## config.mk

```make
export PLATFORM = asap7
export DESIGN_NAME = keypad_emulator
export DESIGN_NICKNAME = d
export VERILOG_FILES = /design/src/rtl/keypad_emulator.sv
export SDC_FILE = /design/constraint.sdc
export NUM_CORES = 1
export LEC_CHECK = 0
export ABC_AREA = 1
export BUFFER_PORTS_ARGS = -buffer_cell BUFx4_ASAP7_75t_R
export CAP_MARGIN = 20
export CORE_ASPECT_RATIO = 0.7
export CORE_UTILIZATION = 40
export CORNER = WC
export CTS_CLUSTER_SIZE = 40
export DETAILED_ROUTE_END_ITERATION = 16
export HOLD_SLACK_MARGIN = 15.0
export PLACE_DENSITY = 0.72
export SLEW_MARGIN = 20
export SYNTH_ARGS = -nofsm -noshare
export SYNTH_HDL_FRONTEND = slang
export SYNTH_SLANG_ARGS = --single-unit
```

## constraint.sdc

```tcl
# times in ps, capacitances in fF
create_clock -name clk -period 710 [get_ports clk]
set_clock_uncertainty 10 [all_clocks]
set_input_delay 71 -clock clk [delete_from_list [all_inputs] [get_ports clk]]
set_output_delay 71 -clock clk [all_outputs]
set_load 0.5 [all_outputs]
```

## src/rtl/keypad_emulator.sv

```systemverilog
// keypad_emulator: responder side of a 4x4 active-low matrix keypad.
// Watches the scanner's column strobes and pulls the matching row low while a
// commanded key is held. Press and release lengths are counted in scanner strobes,
// so the emulator follows whatever scan rate the reader uses.
//
// Optional build macro: KEYPAD_EMU_BOUNCE_EN
//   Defined   - the contact chatters (LFSR driven) for BOUNCE_CYCLES clocks after
//               entering HOLD and after entering RELEASE; strobe counting waits for
//               the chatter window to end.
//   Undefined - the contact follows the state cleanly; no LFSR or bounce timer exists.

module keypad_emulator #(
    parameter int unsigned HOLD_SCANS    = 4,
    parameter int unsigned RELEASE_SCANS = 2,
    parameter int unsigned BOUNCE_CYCLES = 16
) (
    input  logic       clk,
    input  logic       rst,
    input  logic [3:0] col,
    output logic [3:0] row,
    input  logic [3:0] key_code,
    input  logic       press_req,
    output logic       ready,
    output logic       busy,
    output logic       done
);

    // ------------------------------------------------------------------
    // Sizing
    // ------------------------------------------------------------------
    localparam int unsigned MaxScans = (HOLD_SCANS > RELEASE_SCANS) ? HOLD_SCANS : RELEASE_SCANS;
    localparam int unsigned CntW     = (MaxScans > 0) ? $clog2(MaxScans + 1) : 1;

    localparam logic [CntW-1:0] HoldTerm = CntW'(HOLD_SCANS);
    localparam logic [CntW-1:0] RelTerm  = CntW'(RELEASE_SCANS);

    // Zero-length press/release or an absurd bounce length has no meaningful
    // terminal count; such a configuration elaborates this empty marker block.
    if (HOLD_SCANS < 1 || RELEASE_SCANS < 1 || BOUNCE_CYCLES > 65535) begin : g_bad_params
    end

    typedef enum logic [1:0] {
        StIdle,
        StHold,
        StRelease,
        StDone
    } state_e;

    // ------------------------------------------------------------------
    // State
    // ------------------------------------------------------------------
    state_e          state_q, state_d;
    logic [CntW-1:0] cnt_q, cnt_d;
    logic [1:0]      row_sel_q, row_sel_d;
    logic [1:0]      col_sel_q, col_sel_d;
    logic [3:0]      col_prev_q, col_prev_d;

    logic [1:0]      dec_row;
    logic [1:0]      dec_col;
    logic            hold_edge;
    logic            rel_edge;
    logic            contact;
    logic            count_en;

    // Key code to (row, column) position on the pad.
    always_comb begin
        dec_row = 2'd0;
        dec_col = 2'd0;
        unique case (key_code)
            4'h1: begin dec_row = 2'd0; dec_col = 2'd0; end
            4'h2: begin dec_row = 2'd0; dec_col = 2'd1; end
            4'h3: begin dec_row = 2'd0; dec_col = 2'd2; end
            4'hA: begin dec_row = 2'd0; dec_col = 2'd3; end
            4'h4: begin dec_row = 2'd1; dec_col = 2'd0; end
            4'h5: begin dec_row = 2'd1; dec_col = 2'd1; end
            4'h6: begin dec_row = 2'd1; dec_col = 2'd2; end
            4'hB: begin dec_row = 2'd1; dec_col = 2'd3; end
            4'h7: begin dec_row = 2'd2; dec_col = 2'd0; end
            4'h8: begin dec_row = 2'd2; dec_col = 2'd1; end
            4'h9: begin dec_row = 2'd2; dec_col = 2'd2; end
            4'hC: begin dec_row = 2'd2; dec_col = 2'd3; end
            4'hE: begin dec_row = 2'd3; dec_col = 2'd0; end
            4'h0: begin dec_row = 2'd3; dec_col = 2'd1; end
            4'hF: begin dec_row = 2'd3; dec_col = 2'd2; end
            4'hD: begin dec_row = 2'd3; dec_col = 2'd3; end
            default: begin dec_row = 2'd0; dec_col = 2'd0; end
        endcase
    end

    // Strobe falling edges: the held key's column during HOLD, col[0] during RELEASE.
    always_comb begin
        col_prev_d = col;
        hold_edge  = col_prev_q[col_sel_q] & ~col[col_sel_q];
        rel_edge   = col_prev_q[0] & ~col[0];
    end

    // Press/hold/release sequencing; counter saturates at its terminal value.
    always_comb begin
        state_d   = state_q;
        cnt_d     = cnt_q;
        row_sel_d = row_sel_q;
        col_sel_d = col_sel_q;
        unique case (state_q)
            StIdle: begin
                if (press_req) begin
                    row_sel_d = dec_row;
                    col_sel_d = dec_col;
                    cnt_d     = '0;
                    state_d   = StHold;
                end
            end
            StHold: begin
                if (cnt_q == HoldTerm) begin
                    cnt_d   = '0;
                    state_d = StRelease;
                end else if (hold_edge && count_en) begin
                    cnt_d = cnt_q + CntW'(1);
                end
            end
            StRelease: begin
                if (cnt_q == RelTerm) begin
                    state_d = StDone;
                end else if (rel_edge && count_en) begin
                    cnt_d = cnt_q + CntW'(1);
                end
            end
            StDone: begin
                state_d = StIdle;
            end
            default: begin
                state_d = StIdle;
            end
        endcase
    end

    // FSM, counter, latched key position and column history.
    always_ff @(posedge clk or posedge rst) begin
        if (rst) begin
            state_q    <= StIdle;
            cnt_q      <= '0;
            row_sel_q  <= 2'd0;
            col_sel_q  <= 2'd0;
            col_prev_q <= 4'hF;
        end else begin
            state_q    <= state_d;
            cnt_q      <= cnt_d;
            row_sel_q  <= row_sel_d;
            col_sel_q  <= col_sel_d;
            col_prev_q <= col_prev_d;
        end
    end

`ifdef KEYPAD_EMU_BOUNCE_EN
    localparam int unsigned BncW = (BOUNCE_CYCLES > 0) ? $clog2(BOUNCE_CYCLES + 1) : 1;

    logic [7:0]      lfsr_q, lfsr_d;
    logic [BncW-1:0] bnc_q, bnc_d;
    logic            entering;

    // Free-running x^8+x^6+x^5+x^4+1 LFSR and the chatter-window timer.
    always_comb begin
        lfsr_d   = {lfsr_q[6:0], lfsr_q[7] ^ lfsr_q[5] ^ lfsr_q[4] ^ lfsr_q[3]};
        entering = (state_d != state_q) && ((state_d == StHold) || (state_d == StRelease));
        if (entering) begin
            bnc_d = BncW'(BOUNCE_CYCLES);
        end else if (bnc_q != '0) begin
            bnc_d = bnc_q - BncW'(1);
        end else begin
            bnc_d = bnc_q;
        end
    end

    // LFSR and bounce timer registers.
    always_ff @(posedge clk or posedge rst) begin
        if (rst) begin
            lfsr_q <= 8'hA5;
            bnc_q  <= '0;
        end else begin
            lfsr_q <= lfsr_d;
            bnc_q  <= bnc_d;
        end
    end

    // Contact chatters inside the window; strobes are ignored until it settles.
    always_comb begin
        contact  = (bnc_q != '0) ? lfsr_q[0] : (state_q == StHold);
        count_en = (bnc_q == '0);
    end
`else
    // Contact follows the state register directly.
    always_comb begin
        contact  = (state_q == StHold);
        count_en = 1'b1;
    end
`endif

    // Passive switch: row pulled low only while the key's column is strobed.
    always_comb begin
        row = 4'hF;
        if (contact && !col[col_sel_q]) begin
            row[row_sel_q] = 1'b0;
        end
    end

    // Handshake outputs decoded from the state.
    always_comb begin
        ready = (state_q == StIdle);
        busy  = (state_q == StHold) || (state_q == StRelease);
        done  = (state_q == StDone);
    end

endmodule

```

==> impl_metrics.json, run 1 <==
{
  "status": "completed",
  "path_class": "flop to output port",
  "total_power_mw": 0.115,
  "fillers": 208,
  "cts_tree": "built",
  "clk_latency_ps": 60,
  "period_needed_ps": 577,
  "die-area_um2": 66.5,
  "power.leakage_nw": 171,
  "root_buffer": "BUFx2",
  "avgRoutedWirePerCell_um": 1.35,
  "ys_types": 28,
  "drtIter0Drc": 2,
  "cp_data_required_time_ps": 629,
  "numPortBuffers": 17,
  "clkPwrFrac": 0.086,
  "synthCells": 123,
  "synth_top_area_share": 0.328,
  "clk_pin_slew_ps": 37,
  "crit_path_top_delay_cell": "DFFASRHQNx1",
  "synthTopCellsByArea": "DFFASRHQNx1 (33%), NAND2x1 (8.1%), NOR2x1 (7.6%)",
  "grt_pass1_wl_um": 446,
  "post_cts_resized": 0,
  "timing.hold.ws_ps": 36.8,
  "crit_path_start_kind": "flop",
  "drive_above_1_share": 0.308,
  "wl_m3_um": 116,
  "p_sw_mw": 0.0540,
  "io_pins": 18,
  "cp-end-kind": "output port",
  "setup_viol": 0,
  "htreeDepth": 1,
  "swShare": 0.469,
  "viasPerCell": 5.79,
  "hold_viol": 0,
  "gp_congestion": 0.519,
  "synth_seq_cells": 13,
  "multi_input_area_um2": 8.63,
  "netlist_area_um2": 15.0,
  "cap_violations": 0,
  "drt_wl_total_um": 260,
  "m2_length_um": 107,
  "critPathMaxFanout": 11,
  "hp-class": "input port to flop",
  "max_clock_freq_mhz": 1730,
  "seq_area_um2": 4.93,
  "core_um2": 35.4,
  "final_cell_mix": "INVx1 (18), BUFx4 (17), NAND2x1 (14)",
  "grt_pass1_vias": 1052,
  "cpMostUsedCell": "NAND2x1",
  "grt_usage": 0.0517,
  "final_max_slew_viol_count": 0,
  "p_comb_frac": 0.603,
  "arrival_ps": 496,
  "worstMarginPinSlew_ps": 197,
  "mostFrequentLayoutCell": "INVx1",
  "rows": 18,
  "critical-path-max-stage-delay_ps": 160,
  "synth.yosys.seq_area_share": 0.328,
  "synth_area_per_cell_um2": 0.122,
  "slew_headroom": 0.384,
  "start_util": 0.424,
  "synth_area_leader_cell": "DFFASRHQNx1",
  "antenna_left": 0,
  "path_delay_family": "flip-flops",
  "p_int_mw": 0.0609,
  "drc": 0,
  "rsz0062_at_grt": "no",
  "die_w_um": 9.33,
  "path_buf_inv": 2,
  "tns_ps": 0,
  "die_y_um": 7.13,
  "power.share.sequential": 0.311,
  "cellPowerDensity_mw_per_mm2": 6210,
  "layout.nets": 168,
  "diodes": 0,
  "ir_worst_vdd_uv": 1520,
  "grt_max_degree": 14,
  "dr.pass1.iters": 2,
  "finalCritPeriodShare": 0.812,
  "syn_to_final_growth_pct": 23.3,
  "cts.sink_count": 13,
  "gr-total-overflow": 0,
  "cp_cell_sequence": "INVx1, NAND2x1, AOI21x1, NOR2x1, NAND2x1, OR3x1, BUFx4",
  "numCtsBuffers": 3,
  "num_vias": 1112,
  "hpwl_um": 215,
  "yosysWarnings": 1,
  "dr_wl_m4_um": 28,
  "clk_path_buf_depth": 2
}
[power groups by stage]
stage	registers, mW	logic (mW)	clock network [mW]
2_1_floorplan	0.0299	0.0647	0
3_3_place_gp	0.0357	0.0685	0
3_5_place_dp	0.0362	0.0693	0
4_1_cts	0.0357	0.0698	0.0101
5_1_grt	0.0365	0.0731	0.0105
6_report	0.0358	0.0694	0.00988
[through the flow]
step	cells	utilization	worst slack (ps)	cell area, um^2
6_report	192	0.523	133	18.5
5_1_grt	192	0.523	114	18.5
3_5_place_dp	184	0.507	211	17.9
3_3_place_gp	184	0.507	227	17.9
2_1_floorplan	135	-	344	15.6
4_1_cts	192	0.523	135	18.5
[synth_stat cells]
library cell  instances
AND2x2                4
AND2x4                1
AND3x1                2
AO21x1                9
AO22x1                1
AOI21x1               8
AOI22x1               1
BUFx2                 1
BUFx3                 2
BUFx6f                1
DFFASRHQNx1          13
INVx1                18
INVx2                 3
INVx3                 1
NAND2x1              14
NAND2x2               3
NAND3x1               3
NOR2x1               13
NOR2x2                1
OA211x2               1
OA21x2                5
OA22x2                1
OAI21x1               8
OAI22x1               1
OR2x2                 2
OR3x1                 4
TIEHIx1               1
XOR2x2                1
[layer usage]
layer | global-route usage | up-vias | part of all wire
M7 | 0 | - | 0
M6 | 0 | 0 | 0
M5 | 0.0146 | 0 | 0.027
M4 | 0.0232 | 11 | 0.11
M3 | 0.0965 | 60 | 0.45
M2 | 0.119 | 598 | 0.41
M1 | - | 443 | -
[flip-flops by register name, summed over array words and instances, names as in the netlist]
register and count:
col_prev_q 4, cnt_q 3, col_sel_q 2, row_sel_q 2
state_q 2
[path summary, 6_finish.rpt]
path	slack [ps]	startpoint	cells after the start	to
max reg2reg	273	col_sel_q[0]	7	cnt_q[0]
min	37	col[3]	2	col_prev_q[3]
max	133	col_sel_q[0]	7	row[0]
max in group asynchronous	543	rst	2	col_prev_q[0]
min in group asynchronous	53	rst	2	row_sel_q[1]
min reg2reg	87	row_sel_q[1]	1	row_sel_q[1]
[cells by family (layout without fill, tap and decap cells)]
| group | count (synthesis) | count (layout) | share of synthesized area |
|---|---|---|---|
| and+or+nand+nor | 47 | 47 | 0.307 |
| AOI/OAI and AO/OA | 35 | 35 | 0.256 |
| other | 1 | 13 | 0.00291 |
| buffers and inverters | 26 | 47 | 0.0951 |
| xor gates and xnor gates | 1 | 1 | 0.0107 |
| DFF | 13 | 13 | 0.328 |
[final cells by class]
cell class                 instances  area share
multi-input combinational         83       0.466
sequential                        13       0.266
timing repair buffer              21       0.109
tap                               36      0.0566
inverter                          22      0.0559
tie                               13      0.0307
clock buffer                       4      0.0157
[timing repair]
| item | in CTS | in global routing |
|---|---|---|
| endpoints found under the hold margin | 4 | 0 |
| hold buffers | 4 | 0 |
| setup buffers | 0 | 0 |
No activity file was read; power rests on OpenSTA's default activity.
==> run 2: changes to the inputs <==
PLACE_DENSITY = 0.74   (was 0.72)
clock period = 520 ps   (was 710 ps; I/O delays follow)
==> impl_metrics.json, run 2 (synthesis gave the netlist of run 1 again) <==
{
  "clk_latency_ps": 62,
  "grt_usage": 0.0554,
  "ff2ff_path_depth": 8,
  "die-area_um2": 66.5,
  "die_w_um": 9.33,
  "root_buffer": "BUFx2",
  "cpMostUsedCell": "NAND2x1",
  "crit_path_top_delay_cell": "DFFASRHQNx1",
  "setup_viol": 0,
  "slew_headroom": 0.402,
  "whs_path_depth": 2,
  "final_max_slew_viol_count": 0,
  "hpwl_um": 228,
  "hp-class": "input port to flop",
  "final_cell_mix": "INVx1 (18), BUFx4 (17), NAND2x1 (14)",
  "drive_above_1_share": 0.321,
  "cts_tree": "built",
  "worstMarginPinSlew_ps": 191,
  "crit_path_start_kind": "flop",
  "drt_wl_total_um": 273,
  "numPortBuffers": 17,
  "tns_ps": 0,
  "arrival_ps": 439,
  "cp_cell_sequence": "INVx1, NAND2x1, AOI21x1, NOR2x1, NAND2x1, OR3x1, BUFx4",
  "rsz0062_at_grt": "no",
  "fin_util": 0.529,
  "finalCritPeriodShare": 0.963,
  "grt_pass1_wl_um": 467,
  "diodes": 0,
  "grt_pass1_vias": 1110,
  "num_vias": 1083,
  "io_pins": 18,
  "rr_startpoint": "col_sel_q[0]",
  "drtIter0Drc": 11,
  "viasPerCell": 5.55,
  "stdcell_count": 195,
  "max_clock_freq_mhz": 2000,
  "total_power_mw": 0.158,
  "ir_worst_vdd_uv": 2120,
  "cellPowerDensity_mw_per_mm2": 8430,
  "clk_pin_slew_ps": 40,
  "stdcell_area_um2": 18.7,
  "timing.rr.end": "cnt_q[0]",
  "place_inst": 185,
  "die_y_um": 7.13,
  "cp_data_required_time_ps": 458,
  "mostFrequentLayoutCell": "INVx1",
  "core_um2": 35.4,
  "gp_congestion": 0.504,
  "clk_path_buf_depth": 2,
  "cts_setup_buffers": 0,
  "grt_max_degree": 14,
  "critPathMaxFanout": 6,
  "dr.pass1.iters": 3,
  "syn_to_final_growth_pct": 24.7,
  "drc": 0,
  "hold_viol": 0,
  "reg_top3": "col_prev_q: 4 flops, cnt_q: 3 flops",
  "top_register": "col_prev_q",
  "gr-total-overflow": 0,
  "path_buf_inv": 2,
  "reg2reg_slack_ps": 106,
  "largest_register_ffs": 4,
  "placed_area_um2": 18.0,
  "avgRoutedWirePerCell_um": 1.40,
  "path_delay_family": "simple AND/OR/NAND/NOR gates",
  "numCtsBuffers": 3,
  "status": "completed",
  "cp-end-kind": "output port",
  "min_to": "col_prev_q[1]",
  "antenna_left": 0,
  "path_class": "flop to output port",
  "power.leakage_nw": 174,
  "layout.nets": 171,
  "rows": 18,
  "cap_violations": 0,
  "period_needed_ps": 501,
  "critical-path-max-stage-delay_ps": 124,
  "cts.sink_count": 13,
  "hold_start": "col[1]",
  "htreeDepth": 1,
  "start_util": 0.424
}
==> run 2: changes by cell type in the layout (fill, tap and decap cells not counted), sizes merged <==
cell  previous run  this run
BUF             25        28
==> run 2: how the worst max path moves through the flow <==
stage	from	endpoint	slack [ps]	cells after the start
2_1_floorplan	state_q[1]	cnt_q[0]	154	7
3_3_place_gp	col_sel_q[0]	row[3]	108	7
3_5_place_dp	col_sel_q[0]	row[1]	97	7
4_1_cts	col_sel_q[0]	row[1]	19	7
5_1_grt	col_sel_q[0]	row[1]	4	7
6_report	col_sel_q[0]	row[1]	19	7
==> run 2: timing repair <==
item / CTS / global route
hold buffers: 4 / 2
hold endpoints to repair: 4 / 2
gates resized for setup: 0 / 0
==> run 2: per-stage QoR <==
stage	hold WS, ps	setup slack, ps
after global placement	64.1	108
after global routing	15.4	4.49
after floorplan	23.1	154
final	16.0	19.1
after CTS	15.3	19.4
after detailed placement	63.7	96.9
==> run 2: worst register-to-register path: cells and delay by family, from the launching register on <==
family	cells	stage delay (ps)
compound gates	2	61
buf+inv	2	82
flops	1	129
simple gates	4	103
==> run 2: power breakdown <==
| part | switching [mW] | internal [mW] |
|---|---|---|
| logic | 0.0527 | 0.0448 |
| clock network | 0.00771 | 0.00607 |
| registers | 0.0138 | 0.0329 |
==> run 2: area by class of cell <==
type,count,area (um^2)
Clock buffer,4,0.292
Fill cell,208,16.7
Inverter,22,1.04
Multi-Input combinational cell,83,8.63
Sequential cell,13,4.93
Tap cell,36,1.05
Tie cell,13,0.569
Timing Repair Buffer,24,2.25
==> run 2: layer usage <==
metal,GRT usage,part of all wire,vias up,routed length (um)
M7,0,0,-,0
M6,0,0,0,0
M5,0.0193,0.022,0,6
M4,0.0220,0.077,11,21
M3,0.114,0.47,44,129
M2,0.116,0.42,579,115
M1,-,-,449,-
==> run 3: changes to the inputs <==
ABC_AREA = unset   (was 1)
PLACE_DENSITY = 0.75   (was 0.74)
==> impl_metrics.json, run 3 <==
{
  "status": "completed",
  "setup_viol": 0,
  "synthArstFlopShare": 1.00,
  "synth.most_common_cell": "INVx1",
  "final_cell_mix": "INVx1 (19), BUFx4 (17), NAND2x1 (14)",
  "max_clock_freq_mhz": 2080,
  "top_register": "col_prev_q",
  "crit_path_start_kind": "flop",
  "ys_types": 28,
  "rr_startpoint": "state_q[1]",
  "path_class": "flop to output port",
  "drive_above_1_share": 0.392,
  "layout.nets": 155,
  "dr.pass1.iters": 3,
  "antenna_left": 0,
  "synth_commonest_cells": "INVx1 (19), NAND2x1 (14), DFFASRHQNx1 (13)",
  "numCtsBuffers": 3,
  "arrival_ps": 419,
  "cp-end-kind": "output port",
  "die_w_um": 9.09,
  "clk_path_buf_depth": 2,
  "use_m4": 0.0250,
  "gr-total-overflow": 0,
  "critPathMaxFanout": 8,
  "grt_max_degree": 14,
  "reg2reg_slack_ps": 121,
  "syn_to_final_growth_pct": 24.7,
  "ir_worst_vdd_uv": 2030,
  "core_um2": 34.1,
  "synthCells": 110,
  "ff2ff_path_depth": 5,
  "total_power_mw": 0.150,
  "io_pins": 18,
  "root_buffer": "BUFx2",
  "grt_use_m3": 0.0996,
  "grt_usage": 0.0525,
  "synth_top_area_share": 0.350,
  "die_y_um": 6.96,
  "slew_headroom": 0.377,
  "clk_pin_slew_ps": 40,
  "m2_usage": 0.114,
  "num_vias": 1057,
  "cp_data_required_time_ps": 458,
  "htreeDepth": 1,
  "reg_top3": "col_prev_q: 4 flops, cnt_q: 3 flops",
  "dr_wl_m4_um": 22,
  "cp_cell_sequence": "INVx1, AND2x2, OA21x2, AND2x2, NAND2x1, BUFx4",
  "drtIter0Drc": 19,
  "numPortBuffers": 17,
  "gp_congestion": 0.552,
  "cts.sink_count": 13,
  "synth_seq_cells": 13,
  "synthFlopType": "DFFASRHQNx1",
  "power.leakage_nw": 165,
  "die-area_um2": 63.3,
  "diodes": 0,
  "drt_wl_total_um": 248,
  "start_util": 0.413,
  "post_cts_resized": 0,
  "cts_tree": "built",
  "mostFrequentLayoutCell": "INVx1",
  "synth.yosys.seq_area_share": 0.350,
  "hp-class": "input port to async pin",
  "critical-path-max-stage-delay_ps": 134,
  "m2_length_um": 92,
  "hold_viol": 0,
  "timing.hold.ws_ps": 32.3,
  "final_max_slew_viol_count": 0,
  "grt_pass1_vias": 1005,
  "synthTopCellsByArea": "DFFASRHQNx1 (35%), NAND2x1 (8.7%), OA211x2 (6.6%)",
  "tns_ps": 0,
  "largest_register_ffs": 4,
  "crit_path_top_delay_cell": "DFFASRHQNx1",
  "avgRoutedWirePerCell_um": 1.39,
  "timing.rr.end": "cnt_q[1]",
  "grt_pass1_wl_um": 420,
  "synth_area_per_cell_um2": 0.128,
  "yosysWarnings": 1,
  "drc": 0,
  "top_usage_layer": "M2",
  "worstMarginPinSlew_ps": 199,
  "cpMostUsedCell": "AND2x2",
  "cap_violations": 0,
  "netlist_area_um2": 14.1,
  "synth_area_leader_cell": "DFFASRHQNx1",
  "wl_m3_um": 125,
  "rsz0062_at_grt": "no",
  "hpwl_um": 194,
  "rows": 18,
  "viasPerCell": 5.91,
  "period_needed_ps": 481,
  "clk_latency_ps": 63,
  "finalCritPeriodShare": 0.925,
  "cellPowerDensity_mw_per_mm2": 8540
}
==> run 3: cell count changes after synthesis, sizes merged, moves of 2 or more <==
cell and delta:
OA211 +7, OAI21 -4, AOI21 -7, NOR2 -12, AO221 +3, NAND2 -3
BUF +4, NAND3 -2, INV -3, OR3 -4, AND4 +3
==> run 3: cell type report <==
type	instances	area [um^2]
inverters	19	0.831
well taps	36	1.05
fillers	207	16.5
flip-flops and latches	13	4.93
tie cells	13	0.569
multi-input cells	69	7.45
clock buffers	4	0.423
repair buffers	25	2.32
==> run 3: kinds of logic (layout without fill, tap and decap cells) <==
group,after synthesis,after routing,synth area share
other cells,1,13,0.00311
simple gates,31,31,0.204
compound gates,35,35,0.293
flops,13,13,0.350
xor+xnor,2,2,0.0228
fa+ha+maj,1,1,0.00932
buf+inv,27,48,0.118
==> run 3: repair_timing <==
item | 4_1_cts | 5_1_grt
setup buffers | 0 | 0
endpoints found under the hold margin | 4 | 0
hold buffers | 8 | 0
==> run 3: metrics by stage <==
stage	utilization	worst slack [ps]	std cells	instance area, um^2
finish	0.515	38.9	179	17.6
detailed placement	0.485	114	167	16.6
CTS	0.515	36.7	179	17.6
floorplan	-	171	122	14.6
global route	0.515	23.7	179	17.6
global placement	0.485	119	167	16.6
==> run 3: worst max path at each step <==
stage | to | depth (start not counted) | from | slack (ps)
floorplan | cnt_q[1] | 6 | state_q[1] | 171
global placement | row[0] | 6 | col_sel_q[0] | 119
detailed placement | row[2] | 6 | col_sel_q[0] | 114
CTS | row[2] | 6 | col_sel_q[0] | 37
global route | row[2] | 6 | state_q[0] | 24
finish | row[2] | 6 | state_q[0] | 39
==> run 3: worst max-delay path: cells and delay by family, from the launching register on <==
family / cells / cell delay [ps]
AO/OA/AOI/OAI: 1 / 36
AND/OR/NAND/NOR: 3 / 97
flip-flops: 1 / 134
buffers and inverters: 2 / 89
==> run 3: per-layer routing <==
layer,vias to the layer above,part of all wire
M4,11,0.089
M6,0,0
M3,55,0.50
M2,569,0.37
M1,422,-
M5,0,0.032
M7,-,0
==> run 3: power by group <==
part           internal [mW]  switching, mW
combinational         0.0481         0.0363
sequential            0.0330         0.0136
clock                 0.0109        0.00804
